## src/rtl/div_pkg.sv

```systemverilog
// Shared state encoding, constants and helpers for the sequential divider.
package div_pkg;

  typedef enum logic [1:0] {
    StIdle = 2'd0,
    StCalc = 2'd1,
    StFix  = 2'd2,
    StDone = 2'd3
  } div_state_e;

  localparam int unsigned MaxWidth = 64;

  // Exception result patterns, sliced down to WIDTH by the user.
  localparam logic [MaxWidth-1:0] DivZeroQuot = '1;
  localparam logic [MaxWidth-1:0] OvfRem      = '0;

  function automatic int unsigned clog2(int unsigned n);
    int unsigned r;
    r = 1;
    for (int unsigned i = 1; i < 32; i++) begin
      if ((64'd1 << i) < 64'(n)) r = i + 1;
    end
    return r;
  endfunction

  // Most-negative two's-complement value of a w-bit word.
  function automatic logic [MaxWidth-1:0] min_pattern(int unsigned w);
    return {{(MaxWidth-1){1'b0}}, 1'b1} << (w - 1);
  endfunction

endpackage

```

## src/rtl/div_sign_fix.sv

```systemverilog
// Conditional two's-complement negation, used for operand magnitudes and result signs.
module div_sign_fix #(
  parameter int unsigned WIDTH = 32
) (
  input  logic [WIDTH-1:0] value_i,
  input  logic             neg_i,
  output logic [WIDTH-1:0] result_o
);

  localparam logic [WIDTH-1:0] One = {{(WIDTH-1){1'b0}}, 1'b1};

  // -MIN wraps to MIN, whose unsigned reading is the correct magnitude.
  always_comb begin
    result_o = neg_i ? (~value_i + One) : value_i;
  end

endmodule

```

## src/rtl/seq_divider_param.sv

```systemverilog
// Iterative radix-2 non-restoring divider with start/done handshake,
// signed/unsigned mode, remainder output and exception flags.
module seq_divider_param
  import div_pkg::*;
#(
  parameter int unsigned WIDTH     = 32,
  parameter bit          SIGNED_EN = 1'b1
) (
  input  logic             CLK,
  input  logic             nRST,
  input  logic             start,
  input  logic             signed_mode,
  input  logic [WIDTH-1:0] OP1,
  input  logic [WIDTH-1:0] OP2,
  output logic             busy,
  output logic             done,
  output logic [WIDTH-1:0] quotient,
  output logic [WIDTH-1:0] remainder,
  output logic             div_by_zero,
  output logic             overflow
);

  localparam int unsigned          CntW     = clog2(WIDTH);
  localparam logic [CntW-1:0]      CntInit  = CntW'(WIDTH - 1);
  localparam logic [MaxWidth-1:0]  MinFull  = min_pattern(WIDTH);
  localparam logic [WIDTH-1:0]     MinVal   = MinFull[WIDTH-1:0];

  div_state_e state_q, state_d;

  logic [CntW-1:0]  cnt_q, cnt_d;
  logic [WIDTH:0]   rem_q, rem_d;    // two's complement, MSB is the sign
  logic [WIDTH-1:0] quo_q, quo_d;    // dividend shifts out as quotient bits shift in
  logic [WIDTH-1:0] dvsr_q, dvsr_d;
  logic             qneg_q, qneg_d, rneg_q, rneg_d;
  logic [WIDTH-1:0] quotient_q, quotient_d, remainder_q, remainder_d;
  logic             dbz_q, dbz_d, ovf_q, ovf_d;

  logic             accept, sgn, op2_zero, sgn_ovf, exc;
  logic [WIDTH-1:0] op1_mag, op2_mag, quo_fix, rem_fix, rem_corr;
  logic [WIDTH:0]   rem_shift, rem_step, dvsr_ext;

  assign sgn      = SIGNED_EN && signed_mode;
  assign accept   = start && ((state_q == StIdle) || (state_q == StDone));
  assign op2_zero = (OP2 == '0);
  assign sgn_ovf  = sgn && (OP1 == MinVal) && (OP2 == '1);
  assign exc      = op2_zero || sgn_ovf;

  div_sign_fix #(.WIDTH(WIDTH)) u_op1_mag (
    .value_i  (OP1),
    .neg_i    (sgn & OP1[WIDTH-1]),
    .result_o (op1_mag)
  );

  div_sign_fix #(.WIDTH(WIDTH)) u_op2_mag (
    .value_i  (OP2),
    .neg_i    (sgn & OP2[WIDTH-1]),
    .result_o (op2_mag)
  );

  div_sign_fix #(.WIDTH(WIDTH)) u_quo_fix (
    .value_i  (quo_q),
    .neg_i    (qneg_q),
    .result_o (quo_fix)
  );

  div_sign_fix #(.WIDTH(WIDTH)) u_rem_fix (
    .value_i  (rem_corr),
    .neg_i    (rneg_q),
    .result_o (rem_fix)
  );

  // One non-restoring step: subtract when the partial remainder is
  // non-negative, add otherwise; the new sign yields the quotient bit.
  always_comb begin
    dvsr_ext  = {1'b0, dvsr_q};
    rem_shift = {rem_q[WIDTH-1:0], quo_q[WIDTH-1]};
    rem_step  = rem_q[WIDTH] ? (rem_shift + dvsr_ext) : (rem_shift - dvsr_ext);
    rem_corr  = rem_q[WIDTH] ? (rem_q[WIDTH-1:0] + dvsr_q) : rem_q[WIDTH-1:0];
  end

  always_ff @(posedge CLK) begin
    if (!nRST) state_q <= StIdle;
    else       state_q <= state_d;
  end

  always_comb begin
    state_d = state_q;
    unique case (state_q)
      StIdle:  if (start) state_d = exc ? StDone : StCalc;
      StCalc:  if (cnt_q == '0) state_d = StFix;
      StFix:   state_d = StDone;
      StDone:  state_d = start ? (exc ? StDone : StCalc) : StIdle;
      default: state_d = StIdle;
    endcase
  end

  always_comb begin
    busy = (state_q == StCalc) || (state_q == StFix);
    done = (state_q == StDone);
  end

  always_comb begin
    cnt_d       = cnt_q;
    rem_d       = rem_q;
    quo_d       = quo_q;
    dvsr_d      = dvsr_q;
    qneg_d      = qneg_q;
    rneg_d      = rneg_q;
    quotient_d  = quotient_q;
    remainder_d = remainder_q;
    dbz_d       = dbz_q;
    ovf_d       = ovf_q;
    if (accept) begin
      cnt_d  = CntInit;
      rem_d  = '0;
      quo_d  = op1_mag;
      dvsr_d = op2_mag;
      qneg_d = sgn & (OP1[WIDTH-1] ^ OP2[WIDTH-1]);
      rneg_d = sgn & OP1[WIDTH-1];
      if (op2_zero) begin
        quotient_d  = DivZeroQuot[WIDTH-1:0];
        remainder_d = OP1;
        dbz_d       = 1'b1;
        ovf_d       = 1'b0;
      end else if (sgn_ovf) begin
        quotient_d  = OP1;
        remainder_d = OvfRem[WIDTH-1:0];
        dbz_d       = 1'b0;
        ovf_d       = 1'b1;
      end
    end else if (state_q == StCalc) begin
      rem_d = rem_step;
      quo_d = {quo_q[WIDTH-2:0], ~rem_step[WIDTH]};
      if (cnt_q != '0) cnt_d = cnt_q - CntW'(1);
    end else if (state_q == StFix) begin
      quotient_d  = quo_fix;
      remainder_d = rem_fix;
      dbz_d       = 1'b0;
      ovf_d       = 1'b0;
    end
  end

  always_ff @(posedge CLK) begin
    if (!nRST) begin
      cnt_q       <= '0;
      rem_q       <= '0;
      quo_q       <= '0;
      dvsr_q      <= '0;
      qneg_q      <= 1'b0;
      rneg_q      <= 1'b0;
      quotient_q  <= '0;
      remainder_q <= '0;
      dbz_q       <= 1'b0;
      ovf_q       <= 1'b0;
    end else begin
      cnt_q       <= cnt_d;
      rem_q       <= rem_d;
      quo_q       <= quo_d;
      dvsr_q      <= dvsr_d;
      qneg_q      <= qneg_d;
      rneg_q      <= rneg_d;
      quotient_q  <= quotient_d;
      remainder_q <= remainder_d;
      dbz_q       <= dbz_d;
      ovf_q       <= ovf_d;
    end
  end

  assign quotient    = quotient_q;
  assign remainder   = remainder_q;
  assign div_by_zero = dbz_q;
  assign overflow    = ovf_q;

endmodule
```

## config.mk

```make
export PLATFORM = ihp-sg13g2
export DESIGN_NAME = seq_divider_param
export DESIGN_NICKNAME = d
export VERILOG_FILES = /design/src/rtl/div_pkg.sv /design/src/rtl/div_sign_fix.sv /design/src/rtl/seq_divider_param.sv
export SDC_FILE = /design/constraint.sdc
export NUM_CORES = 1
export LEC_CHECK = 0
export BUFFER_PORTS_ARGS = -buffer_cell sg13g2_buf_2
export CAP_MARGIN = 20
export CORE_MARGIN = 20
export CORE_UTILIZATION = 45
export DETAILED_ROUTE_END_ITERATION = 10
export PLACE_DENSITY = 0.61
export SYNTH_ARGS = -nofsm -noshare
export SYNTH_HDL_FRONTEND = slang
export SYNTH_SLANG_ARGS = --single-unit
```

## constraint.sdc

```tcl
create_clock -name CLK -period 4.3 [get_ports CLK]
set_input_delay 0.43 -clock CLK [delete_from_list [all_inputs] [get_ports CLK]]
set_output_delay 0.43 -clock CLK [all_outputs]
set_load 0.005 [all_outputs]
```

# Word-level counts from Yosys, hierarchy flattened
# Cells that the tools add are included.
# word_totals
register_bits,172
input_bits,68
out_inout_bits,68
word_cells,89
# op_classes
n_addsub,8
n_eq_ne,9
muxes,34
n_bitwise,10
n_reduce_logical,17
# op_table
op,n
2-to-1 mux 32 bit,17
"adder 32 x 1 -> 32 bit, second input constant",4
inverter 32 bit,4
"equality test 32 bit, second input constant",2
adder 33 x 32 -> 33 bit,1
2-to-1 mux 33 bit,1
subtractor 33 x 32 -> 33 bit,1
adder 32 bit,1
zero test 32 bit,1
2-to-1 mux 5 bit,3
2-to-1 mux 1 bit,8
2-to-1 mux 2 bit,4
case mux 2 bit (4 select lines),1
"inequality test 2 bit, second input constant",3
nonzero test 2 bit,3
zero test 5 bit,1
nonzero test 5 bit,1
"subtractor 5 x 1 -> 5 bit, second input constant",1
"equality test 2 bit, second input constant",2
AND reduction 2 bit,2
AND 1 bit,3
logical AND 1 bit,3
logical OR 1 bit,3
"inequality test 3 x 1 -> 1 bit, second input constant",1
6 further kinds,7

# Depth between registers and ports, before layout
# Gate-level depths: netlist (run 1).
# logic_depth
depth_word,8
ltp_mapped,29

# Cells and area by module
# Synthesis (run 1) repeated with hierarchy kept, for this count alone.
# unflattened
hier_cells,2340
hier_area_um2,29581.8
# modules_own_cells
mod,instances,cells_each,area_per_inst_um2,seq_area_each_um2
seq_divider_param,1,1952,25227.2,8426.1
div_sign_fix,4,97,1088.6,0.0

# Worst setup path before layout (run 1)
# Ideal clock, no wire load.
# synth_timing
path_type,input-to-reg
startpoint,input port OP2[1]
endpoint,"register quotient_q[24], in the netlist quotient[24]"
setup_ns,0.121
t_arrival_ns,3.175
t_required_ns,4.179
setup_slack_ns,1.004
cell_stages,24
n_path_buf,6
cell_sequence,buf_4 -> nor4_2 -> and4_1 -> buf_8 -> nand4_1 -> or4_1 -> nor4_2 -> nand4_1 -> or4_1 -> or3_1 -> buf_4 -> nor4_2 -> inv_2 -> nor3_2 -> nor2b_2 -> nor2b_2 -> nor2b_2 -> buf_4 -> nor2_1 -> buf_4 -> buf_2 -> a221oi_1 -> a21oi_2 -> nor2_2
# synth_via
elab_chain_cells,4
elab_cells_between_ends,7
cone_classes,eq/ne (2); mux (2); reduce/logical (3)
# synth_lines
item,line,rtl
"start, declared",seq_divider_param.sv:14,"input logic [WIDTH-1:0] OP2,"
equality test 32 bit,seq_divider_param.sv:45,assign sgn_ovf = sgn && (OP1 == MinVal) && (OP2 == '1);
logical AND 1 bit,seq_divider_param.sv:45,
inequality test 3 x 1 -> 1 bit (no source line),n/a,
AND reduction 3 bit (no source line),n/a,
"end signal, assigned",seq_divider_param.sv:162,quotient_q <= quotient_d;
"end, declared",seq_divider_param.sv:35,"logic [WIDTH-1:0] quotient_q, quotient_d, remainder_q, remainder_d;"
# Several ways; a longest one is shown, not always the timed one.
# A chain may end at the register's enable or synchronous reset.

# Worst setup path after layout (run 1)
# layout_timing
startpoint,register dvsr_q[1]
endpoint,"register remainder_q[31], in the netlist remainder[31]"
# layout_via
elab_chain_cells,8
# layout_lines
item,line,rtl
"start, declared",seq_divider_param.sv:33,"logic [WIDTH-1:0] dvsr_q, dvsr_d;"
"start signal, assigned",seq_divider_param.sv:159,dvsr_q <= dvsr_d;
adder 32 bit *,seq_divider_param.sv:78,rem_corr = rem_q[WIDTH] ? (rem_q[WIDTH-1:0] + dvsr_q) : rem_q[WIDTH-1:0];
2-to-1 mux 32 bit *,seq_divider_param.sv:78,
inverter 32 bit,div_sign_fix.sv:14,result_o = neg_i ? (~value_i + One) : value_i;
adder 32 x 1 -> 32 bit,div_sign_fix.sv:14,
2-to-1 mux 32 bit *,div_sign_fix.sv:14,
2-to-1 mux 32 bit *,seq_divider_param.sv:135,end else if (state_q == StFix) begin
2-to-1 mux 32 bit *,seq_divider_param.sv:131,end else if (state_q == StCalc) begin
2-to-1 mux 32 bit *,seq_divider_param.sv:113,if (accept) begin
"end signal, assigned",seq_divider_param.sv:163,remainder_q <= remainder_d;
"end, declared",seq_divider_param.sv:35,
# Mark *: on every way between the ends. The rest lies on a longest branch, timed or not. The select of a mux whose other input is x is not followed.

==> reports/metrics.yaml, run 1 <==
min_path:
  hp-class: "in -> reg"
floorplan:
  rows: 68
  start_util_pct: 46.0
  tapCellCount: 0
  die_h_um: 302
  dieWidth_um: 302
  core_um2: 67400
  die_area_um2: 91400
  pin_count: 136
worst_setup_path:
  startpoint: "dvsr_q[1]$_SDFFE_PN0P_"
  endpoint: "remainder[31]$_SDFFE_PN0P_"
  worst_setup_path_start_kind: "flip-flop"
  ff2ff_path_depth: 22
  regToRegStartpoint: "dvsr_q[1]$_SDFFE_PN0P_"
  critPathKind: "reg -> reg"
  critPathMaxFanout: 7
  r2r_setup_slack_ns: 0.38
  critPathCaptureType: "flip-flop"
  cp.required_ns: 4.54
  crit_arrival_ns: 4.17
  r2r-end: "remainder[31]$_SDFFE_PN0P_"
synthesis:
  synth_cell_types: 40
  synth_area_um2: 31000
  ys_seq_area_share_pct: 27.2
  ys.flop_type: "dfrbpq_1"
  synth-seq-cells: 172
  synth_comb_area_leader: "simple AND/OR/NAND/NOR gates"
  synth_xor_area_share_pct: 12.6
  synth_compound_area_share_pct: 18.7
  syn_inst: 2494
  yosys.area_share.simple_pct: 29.4
  ys_warn_count: 1
  muxShareOfSynthArea_pct: 0.586
  syn_area_per_cell_um2: 12.4
route:
  wl_metal3_mm: 34.7
  wl_per_cell_um: 26.8
  dr.pass1.iters: 5
  drt_iter0_drc: 1076
  drt-metal2-wl_mm: 36.3
  vias: 17300
  ant_nets: 0
  wl_mm: 74.2
  drc_errors: 0
  viasPerCell: 6.25
  route.metal4.wl_mm: 3.18
global_route:
  grt_pass1_wl_mm: 114
  grt_max_degree: 17
  grt_pass1_vias: 17100
  antenna_found_initial: 0
  grt_use_total_pct: 10.5
  overflow: 0
clock_tree:
  clk_latency_ns: 0.39
  h-tree-depth: 5
  cts_setup_buffers: 0
  cts_buffer_depth: 3
  cts_tree: "built"
  cts.repair.resized: 0
  root_buffer: "buf_8"
  cts.clk_slew.worst_paths_ns: 0.03
  cts_buffers: 49
  cts_hold_buf: 0
  cts_sinks: 172
outcome:
  status: "complete, but fails checks"
  violations: "max-fanout violations"
timing:
  fin_setup_tns_ns: 0
  clock_skew_ns: 0.0167
  tightest_slew_ns: 0.378
  drv_fanout: 1
  maxSlewViolCount: 0
  rsz0062_at_grt: "no"
  fin_crit_sh_pct: 91.2
  slew_headroom_pct: 84.9
  fin_crit_ns: 3.92
  finalHoldViolCount: 0
  setup_viol: 0
  max_freq_mhz: 255
cells_and_area:
  fillCellCount: 4171
  post-route-util_pct: 50.1
  diodes: 0
  final_area_um2: 33700
  nets: 2824
  drive_above_1_share_pct: 9.18
  syn2layout_area_growth_pct: 8.84
  final_cell_mix: "345 x nor2_1, 234 x buf_1, 224 x nand2_1, 198 x xnor2_1, 194 x a21oi_1"
  final_cells: 2766
  layout_commonest_cell: "nor2_1"
pwr:
  peakVddDrop_uv: 7040
  power_leakage_nw: 2220
  p_per_area_nw_per_um2: 184
place:
  hpwl_mm: 59.6
  place_area_um2: 32200
  io_buffers: 135
  dp_cells: 2705
  gp_congestion: 0.531
job:
  maxCapViolations: 0
-- through the flow --
stage          setup WS (ns)  power [W]  hold WS, ns
5_1_grt               0.0515    0.00652        0.189
4_1_cts                0.423    0.00619        0.178
3_3_place_gp           0.322    0.00443        0.283
3_5_place_dp           0.236    0.00447        0.298
6_report               0.377    0.00619        0.230
2_1_floorplan           1.00    0.00406        0.281
-- cell usage after synthesis, types with 30 or more instances --
cell type / n / area (um^2)
o21ai_1: 186 / 1690
a221oi_1: 81 / 1180
nand3_1: 54 / 490
inv_1: 97 / 528
dfrbpq_1: 172 / 8430
a22oi_1: 72 / 781
nor3_1: 127 / 1150
nor2_1: 345 / 2500
nand2b_1: 36 / 327
xnor2_1: 198 / 2870
nand4_1: 30 / 327
and2_1: 42 / 381
a21oi_1: 194 / 1760
buf_1: 226 / 1640
nor2b_1: 31 / 281
nand2_1: 224 / 1630
or2_1: 33 / 299
buf_2: 59 / 535
xor2_1: 70 / 1020
-- worst max-delay path: stages (launching register included) --
cell and delay (ns):
dfrbpq_1 0.22, buf_1 0.15, a22oi_1 0.26, nor4_2 0.13
a21oi_2 0.10, nor3_1 0.07, or3_1 0.22, a221oi_1 0.33
nor3_1 0.11, a221oi_1 0.27, and3_1 0.22, nor4_1 0.06
nor4_1 0.28, o21ai_1 0.23, o21ai_1 0.13, a22oi_1 0.08
a21oi_1 0.14, nor2_1 0.09, o21ai_1 0.06, inv_1 0.05
nor4_1 0.27, xnor2_1 0.16, a221oi_1 0.16
-- area by class of cell --
| class | instances | area [um^2] | share of cell area, % |
|---|---|---|---|
| Clock buffer | 49 | 1500 | 4.46 |
| Clock inverter | 12 | 65.3 | 0.194 |
| Inverter | 99 | 543 | 1.61 |
| Multi-Input combinational cell | 1889 | 19000 | 56.2 |
| Sequential cell | 172 | 8430 | 25.0 |
| Tie cell | 172 | 1250 | 3.70 |
| Timing Repair Buffer | 373 | 2970 | 8.82 |
-- cell families after synthesis --
kind of cell / Yosys count
other: 1
DFF: 172
buffers and inverters: 432
xor gates and xnor gates: 268
and+or+nand+nor: 1049
AOI/OAI and AO/OA: 562
muxes: 10
-- flip-flops by register name (all words and copies together), names as in the netlist --
name	count
cnt_q	5
div_by_zero	1
dvsr_q	32
overflow	1
qneg_q	1
quo_q	32
quotient	32
rem_q	33
remainder	32
rneg_q	1
state_q	2
-- where the power goes --
group | total [W] | internal, W | switching, W
Combinational | 0.00200 | 0.000771 | 0.00123
Clock | 0.00171 | 0.00111 | 0.000594
Sequential | 0.00248 | 0.00236 | 0.000125
-- metal layers --
metal	share of wire, %	vias to the layer above	global-route usage, %
Metal3	47	474	18.0
Metal1	-	8845	-
Metal4	4.3	6	0.230
Metal5	0.034	-	0
Metal2	49	7960	24.4
-- how the worst min path moves through the flow --
stage / start / to / cells after the start
after floorplan: quotient[0]$_SDFFE_PN0P_ / quotient[0]$_SDFFE_PN0P_ / 2
after global placement: dvsr_q[31]$_SDFFE_PN0P_ / dvsr_q[31]$_SDFFE_PN0P_ / 2
after detailed placement: quotient[0]$_SDFFE_PN0P_ / quotient[0]$_SDFFE_PN0P_ / 2
after CTS: nRST / remainder[26]$_SDFFE_PN0P_ / 3
after global routing: nRST / remainder[26]$_SDFFE_PN0P_ / 3
final: nRST / remainder[26]$_SDFFE_PN0P_ / 3
(Power assumes the default switching activity.)
==> run 2: changes to the inputs <==
--- a/config.mk
+++ b/config.mk
@@ -5,11 +5,12 @@
 export SDC_FILE = /design/constraint.sdc
 export NUM_CORES = 1
 export LEC_CHECK = 0
-export BUFFER_PORTS_ARGS = -buffer_cell sg13g2_buf_2
+export BUFFER_PORTS_ARGS = -buffer_cell sg13g2_buf_4
 export CAP_MARGIN = 20
 export CORE_MARGIN = 20
 export CORE_UTILIZATION = 45
 export DETAILED_ROUTE_END_ITERATION = 10
+export MAX_ROUTING_LAYER = Metal4
 export PLACE_DENSITY = 0.61
 export SYNTH_ARGS = -nofsm -noshare
 export SYNTH_HDL_FRONTEND = slang
==> run 2 against run 1 <==
Against the previous run:
- the flow still finishes with violations (max-fanout violations)
- via count is 0.27% lower
- non-clock buffer count rose by 6
- maximum frequency up 2.1%
- highest routed layer is now Metal4
- sequential share of layout area shrank 0.56 points
- critical path depth increased by 1
- sequential cell count is the same
- global-route usage is 3.9 points higher
- total power up 0.13%
- sequential power barely moved
==> reports/metrics.yaml, run 2 (same netlist as run 1, synthesis figures left out) <==
cells_and_area:
  nets: 2830
  fillCellCount: 4122
  diodes: 0
  top_register: "rem_q"
  final_cell_mix: "345 x nor2_1, 237 x buf_1, 224 x nand2_1, 198 x xnor2_1, 194 x a21oi_1"
  multi_input_area_um2: 19000
  largest_reg_flops: 33
  register_area_um2: 8430
  layout_commonest_cell: "nor2_1"
  final_cells: 2772
  drive_above_1_share_pct: 9.27
  syn2layout_area_growth_pct: 11.3
place:
  dp_cells: 2711
  hpwl_mm: 60.0
  io_buffers: 135
  post-place-ws_ns: 0.140
  gp_congestion: 0.666
pwr:
  internal_power_w: 0.00427
  power_leakage_nw: 2190
  p_comb_share_pct: 32.4
  switchingPower_w: 0.00193
  peakVddDrop_uv: 5570
  seqPwrFrac_pct: 40.0
  p_clk_share_pct: 27.5
  p_per_area_nw_per_um2: 180
  swShare_pct: 31.1
clock_tree:
  clk_latency_ns: 0.38
  cts_setup_buffers: 0
  cts_sinks: 172
  cts.clk_slew.worst_paths_ns: 0.03
  cts_hold_buf: 0
  root_buffer: "buf_8"
  cts_buffers: 49
  cts_buffer_depth: 3
  h-tree-depth: 5
  cts.repair.resized: 0
  cts_tree: "built"
route:
  route.metal4.wl_mm: 2.86
  ant_nets: 0
  drt_iter0_drc: 979
  wl_metal3_mm: 33.7
  drc_errors: 0
  viasPerCell: 6.22
  drt-metal2-wl_mm: 37.0
  wl_per_cell_um: 26.5
  wl_mm: 73.6
  vias: 17200
  top_layer: "Metal4"
  dr.pass1.iters: 5
timing:
  tightest_slew_ns: 0.558
  setup_slack_ns: 0.459
  maxSlewViolCount: 0
  clock_skew_ns: 0.00661
  slew_headroom_pct: 77.8
  fin_crit_sh_pct: 89.3
  finalHoldViolCount: 0
  fin_crit_ns: 3.84
  drv_fanout: 1
  max_freq_mhz: 260
  setup_viol: 0
  finalHoldWorstSlack_ns: 0.214
  fin_setup_tns_ns: 0
  rsz0062_at_grt: "no"
floorplan:
  rows: 68
  pin_count: 136
  die_h_um: 302
  start_util_pct: 46.0
  tapCellCount: 0
  die_area_um2: 91400
  core_um2: 67400
  dieWidth_um: 302
worst_setup_path:
  crit_family: "simple AND/OR/NAND/NOR gates"
  critPathKind: "in -> reg"
  crit_path_top_delay_cell: "nand4_1"
  critPathMaxFanout: 8
  worst_setup_path_start_kind: "primary input"
  crit_arrival_ns: 4.10
  cp.required_ns: 4.56
  slowest_delay_ns: 0.31
  critPathCaptureType: "flip-flop"
  cp_cell_sequence: "buf_4, nor4_2, and4_1, nand4_1, or4_1, nor4_2, nand4_1, or4_1, or3_1, nor4_2, inv_2, nor3_2, nor2b_2, nor2b_2, nand2b_2, a21oi_2, and2_1, nor2_2, buf_1, buf_1, buf_1, a21oi_1, nor2_2"
  crit_buf_inv: 5
job:
  maxCapViolations: 0
global_route:
  overflow: 0
  grt_use_total_pct: 14.4
  grt_max_degree: 17
  grt_pass1_wl_mm: 113
  antenna_found_initial: 0
  grt_pass1_vias: 17200
outcome:
  status: "complete, but fails checks"
  violations: "max-fanout violations"
min_path:
  hp-class: "in -> reg"
[run 2: layer usage]
| metal | vias to the layer above | track usage (%) |
|---|---|---|
| Metal1 | 8859 | - |
| Metal2 | 7888 | 24.9 |
| Metal3 | 492 | 17.5 |
| Metal4 | 0 | 0.160 |
| Metal5 | - | - |
[run 2: stage by stage]
stage	area (um^2)	util (%)	total power, W
floorplan	32200	-	0.00406
global placement	32900	48.9	0.00445
detailed placement	32900	48.9	0.00448
CTS	34500	51.2	0.00620
global route	34500	51.2	0.00652
finish	34500	51.2	0.00620
[run 2: worst min-delay path, cell delays in order]
cell     delay (ns)
buf_4          0.07
o21ai_1        0.04
a21oi_1        0.03
[run 2: area by class of cell]
type                            instances  area share, %
Inverter                               99           1.57
Multi-Input combinational cell       1889           55.0
Timing Repair Buffer                  379           10.9
Clock inverter                         12          0.189
Tie cell                              172           3.62
Sequential cell                       172           24.4
Clock buffer                           49           4.36
[run 2: final timing paths]
| kind | depth (start not counted) | from | slack, ns | to |
|---|---|---|---|---|
| min reg2reg | 2 | quotient[28]$_SDFFE_PN0P_ | 0.31 | quotient[28]$_SDFFE_PN0P_ |
| min | 3 | nRST | 0.21 | remainder[27]$_SDFFE_PN0P_ |
| max reg2reg | 21 | dvsr_q[0]$_SDFFE_PN0P_ | 0.51 | remainder[31]$_SDFFE_PN0P_ |
| max | 23 | OP2[0] | 0.46 | quotient[20]$_SDFFE_PN0P_ |
[run 2: power by group through the flow]
stage | Sequential [W] | Combinational (W) | Clock [W]
5_1_grt | 0.00250 | 0.00223 | 0.00180
3_5_place_dp | 0.00250 | 0.00198 | 0
3_3_place_gp | 0.00250 | 0.00195 | 0
6_report | 0.00248 | 0.00201 | 0.00170
2_1_floorplan | 0.00240 | 0.00166 | 0
4_1_cts | 0.00248 | 0.00200 | 0.00172
==> run 3: changes to the inputs <==
==> constraint.sdc (replaced) <==
create_clock -name CLK -period 3.6 [get_ports CLK]
set_input_delay 0.36 -clock CLK [delete_from_list [all_inputs] [get_ports CLK]]
set_output_delay 0.36 -clock CLK [all_outputs]
set_load 0.005 [all_outputs]
==> run 3 against run 2 <==
Against the previous run:
- setup slack worse by 0.41 ns
- total power is 23% higher
- via count is 4.3% higher
- clock power is 21% higher
- global-route usage is 0.38 points higher
- utilization is 2.3 points higher
- first-iteration DRC count is 14% higher
- design area is 4.5% higher
- the run still ends with max-fanout violations unresolved
- clock skew is 0.0048 ns higher
==> reports/metrics.yaml, run 3 (same netlist as run 1, synthesis figures left out) <==
outcome:
  status: "complete, but fails checks"
  violations: "max-fanout violations"
cells_and_area:
  drive_above_1_share_pct: 11.2
  top_register: "rem_q"
  layout_commonest_cell: "buf_1"
  largest_reg_flops: 33
  diodes: 0
  syn2layout_area_growth_pct: 16.4
  final_cell_mix: "360 x buf_1, 343 x nor2_1, 223 x nand2_1, 198 x xnor2_1, 190 x a21oi_1"
  post-route-util_pct: 53.5
  fillCellCount: 4106
  nets: 2996
timing:
  setup_viol: 0
  max_freq_mhz: 282
  tightest_slew_ns: 0.415
  fin_setup_tns_ns: 0
  rsz0062_at_grt: "yes"
  finalHoldViolCount: 0
  drv_fanout: 1
  maxSlewViolCount: 0
  setup_slack_ns: 0.0485
  fin_crit_sh_pct: 98.7
  slew_headroom_pct: 83.4
  clock_skew_ns: 0.0114
  fin_crit_ns: 3.55
floorplan:
  dieWidth_um: 302
  core_um2: 67400
  pin_count: 136
  die_h_um: 302
  tapCellCount: 0
  start_util_pct: 46.0
  rows: 68
  die_area_um2: 91400
worst_setup_path:
  r2r-end: "remainder[15]$_SDFFE_PN0P_"
  startpoint: "dvsr_q[3]$_SDFFE_PN0P_"
  crit_path_top_delay_cell: "nor4_2"
  timing.critical_path.mode_cell: "buf_1"
  critPathKind: "reg -> reg"
  crit_arrival_ns: 3.80
  ff2ff_path_depth: 32
  slowest_delay_ns: 0.24
  worst_setup_path_start_kind: "flip-flop"
  regToRegStartpoint: "dvsr_q[3]$_SDFFE_PN0P_"
  cp.required_ns: 3.85
  critPathCaptureType: "flip-flop"
  endpoint: "remainder[15]$_SDFFE_PN0P_"
  r2r_setup_slack_ns: 0.05
  critPathMaxFanout: 7
clock_tree:
  root_buffer: "buf_8"
  clk_latency_ns: 0.39
  cts_tree: "built"
  cts_sinks: 172
  h-tree-depth: 5
  cts_buffer_depth: 3
  cts.clk_slew.worst_paths_ns: 0.03
  cts_buffers: 49
pwr:
  p_per_area_nw_per_um2: 212
  p_clk_share_pct: 26.8
  peakVddDrop_uv: 4420
  switchingPower_w: 0.00240
  power_leakage_nw: 2100
  swShare_pct: 31.4
  internal_power_w: 0.00524
  p_comb_share_pct: 34.4
  seqPwrFrac_pct: 38.8
route:
  ant_nets: 0
  dr.pass1.iters: 7
  route.metal4.wl_mm: 3.68
  viasPerCell: 6.12
  top_layer: "Metal4"
  drt_iter0_drc: 1120
  wl_metal3_mm: 34.5
  drc_errors: 0
  vias: 18000
  wl_per_cell_um: 26.2
  wl_mm: 77.0
  drt-metal2-wl_mm: 38.9
global_route:
  grt_max_degree: 17
  grt_pass1_vias: 17400
  overflow: 0
  antenna_found_initial: 0
  grt_pass1_wl_mm: 116
  grt_use_total_pct: 14.8
place:
  gp_congestion: 0.659
  io_buffers: 135
  post-place-ws_ns: -0.0467
  hpwl_mm: 61.7
job:
  maxCapViolations: 0
min_path:
  hp-class: "in -> reg"
-- run 3: worst min path at each step --
stage / startpoint / endpoint / slack (ns) / cells past startpoint
6_report: nRST / remainder[30]$_SDFFE_PN0P_ / 0.14 / 3
5_1_grt: nRST / remainder[30]$_SDFFE_PN0P_ / 0.11 / 3
4_1_cts: nRST / remainder[30]$_SDFFE_PN0P_ / 0.10 / 3
3_5_place_dp: dvsr_q[31]$_SDFFE_PN0P_ / dvsr_q[31]$_SDFFE_PN0P_ / 0.29 / 2
3_3_place_gp: dvsr_q[31]$_SDFFE_PN0P_ / dvsr_q[31]$_SDFFE_PN0P_ / 0.29 / 2
2_1_floorplan: quotient[0]$_SDFFE_PN0P_ / quotient[0]$_SDFFE_PN0P_ / 0.28 / 2
-- run 3: cell type report --
class                   count  area (um^2)  share of cell area (%)
clock buffers              49         1500                    4.17
clock inverters            12         65.3                   0.181
inverters                  99          544                    1.51
multi-input cells        1889        19100                    53.0
flip-flops and latches    172         8440                    23.4
tie cells                 172         1250                    3.46
repair buffers            545         5130                    14.2
-- run 3: through the flow --
step	hold slack, ns	total power, W	std cells	area (um^2)
finish	0.145	0.00764	2938	36000
global route	0.106	0.00803	2938	36000
floorplan	0.281	0.00485	2665	32200
detailed placement	0.294	0.00550	2821	33900
global placement	0.287	0.00545	2821	33900
CTS	0.104	0.00755	2882	35400
-- run 3: repair_timing --
item / in CTS / in global routing
endpoints found under the setup margin: 0 / 14
gates resized for setup: 0 / 39
setup buffers: 0 / 56
hold endpoints to repair: 0 / 0
hold buffers: 0 / 0
-- run 3: critical path, delay by kind of cell (launching register included) --
family | cells | cell delay, ns
compound gates | 5 | 0.60
xor+xnor | 4 | 0.66
buf+inv | 19 | 1.41
flops | 1 | 0.22
simple gates | 4 | 0.54
-- run 3: power by group through the flow --
stage / logic [W] / registers, W / clock network [W]
2_1_floorplan: 0.00198 / 0.00287 / 0
3_3_place_gp: 0.00247 / 0.00298 / 0
3_5_place_dp: 0.00251 / 0.00299 / 0
4_1_cts: 0.00253 / 0.00296 / 0.00206
5_1_grt: 0.00290 / 0.00299 / 0.00214
6_report: 0.00263 / 0.00297 / 0.00205
-- run 3: per-layer routing --
metal | up-vias | track usage, %
Metal4 | 0 | 0.254
Metal2 | 8221 | 25.9
Metal5 | - | -
Metal3 | 557 | 17.6
Metal1 | 9194 | -
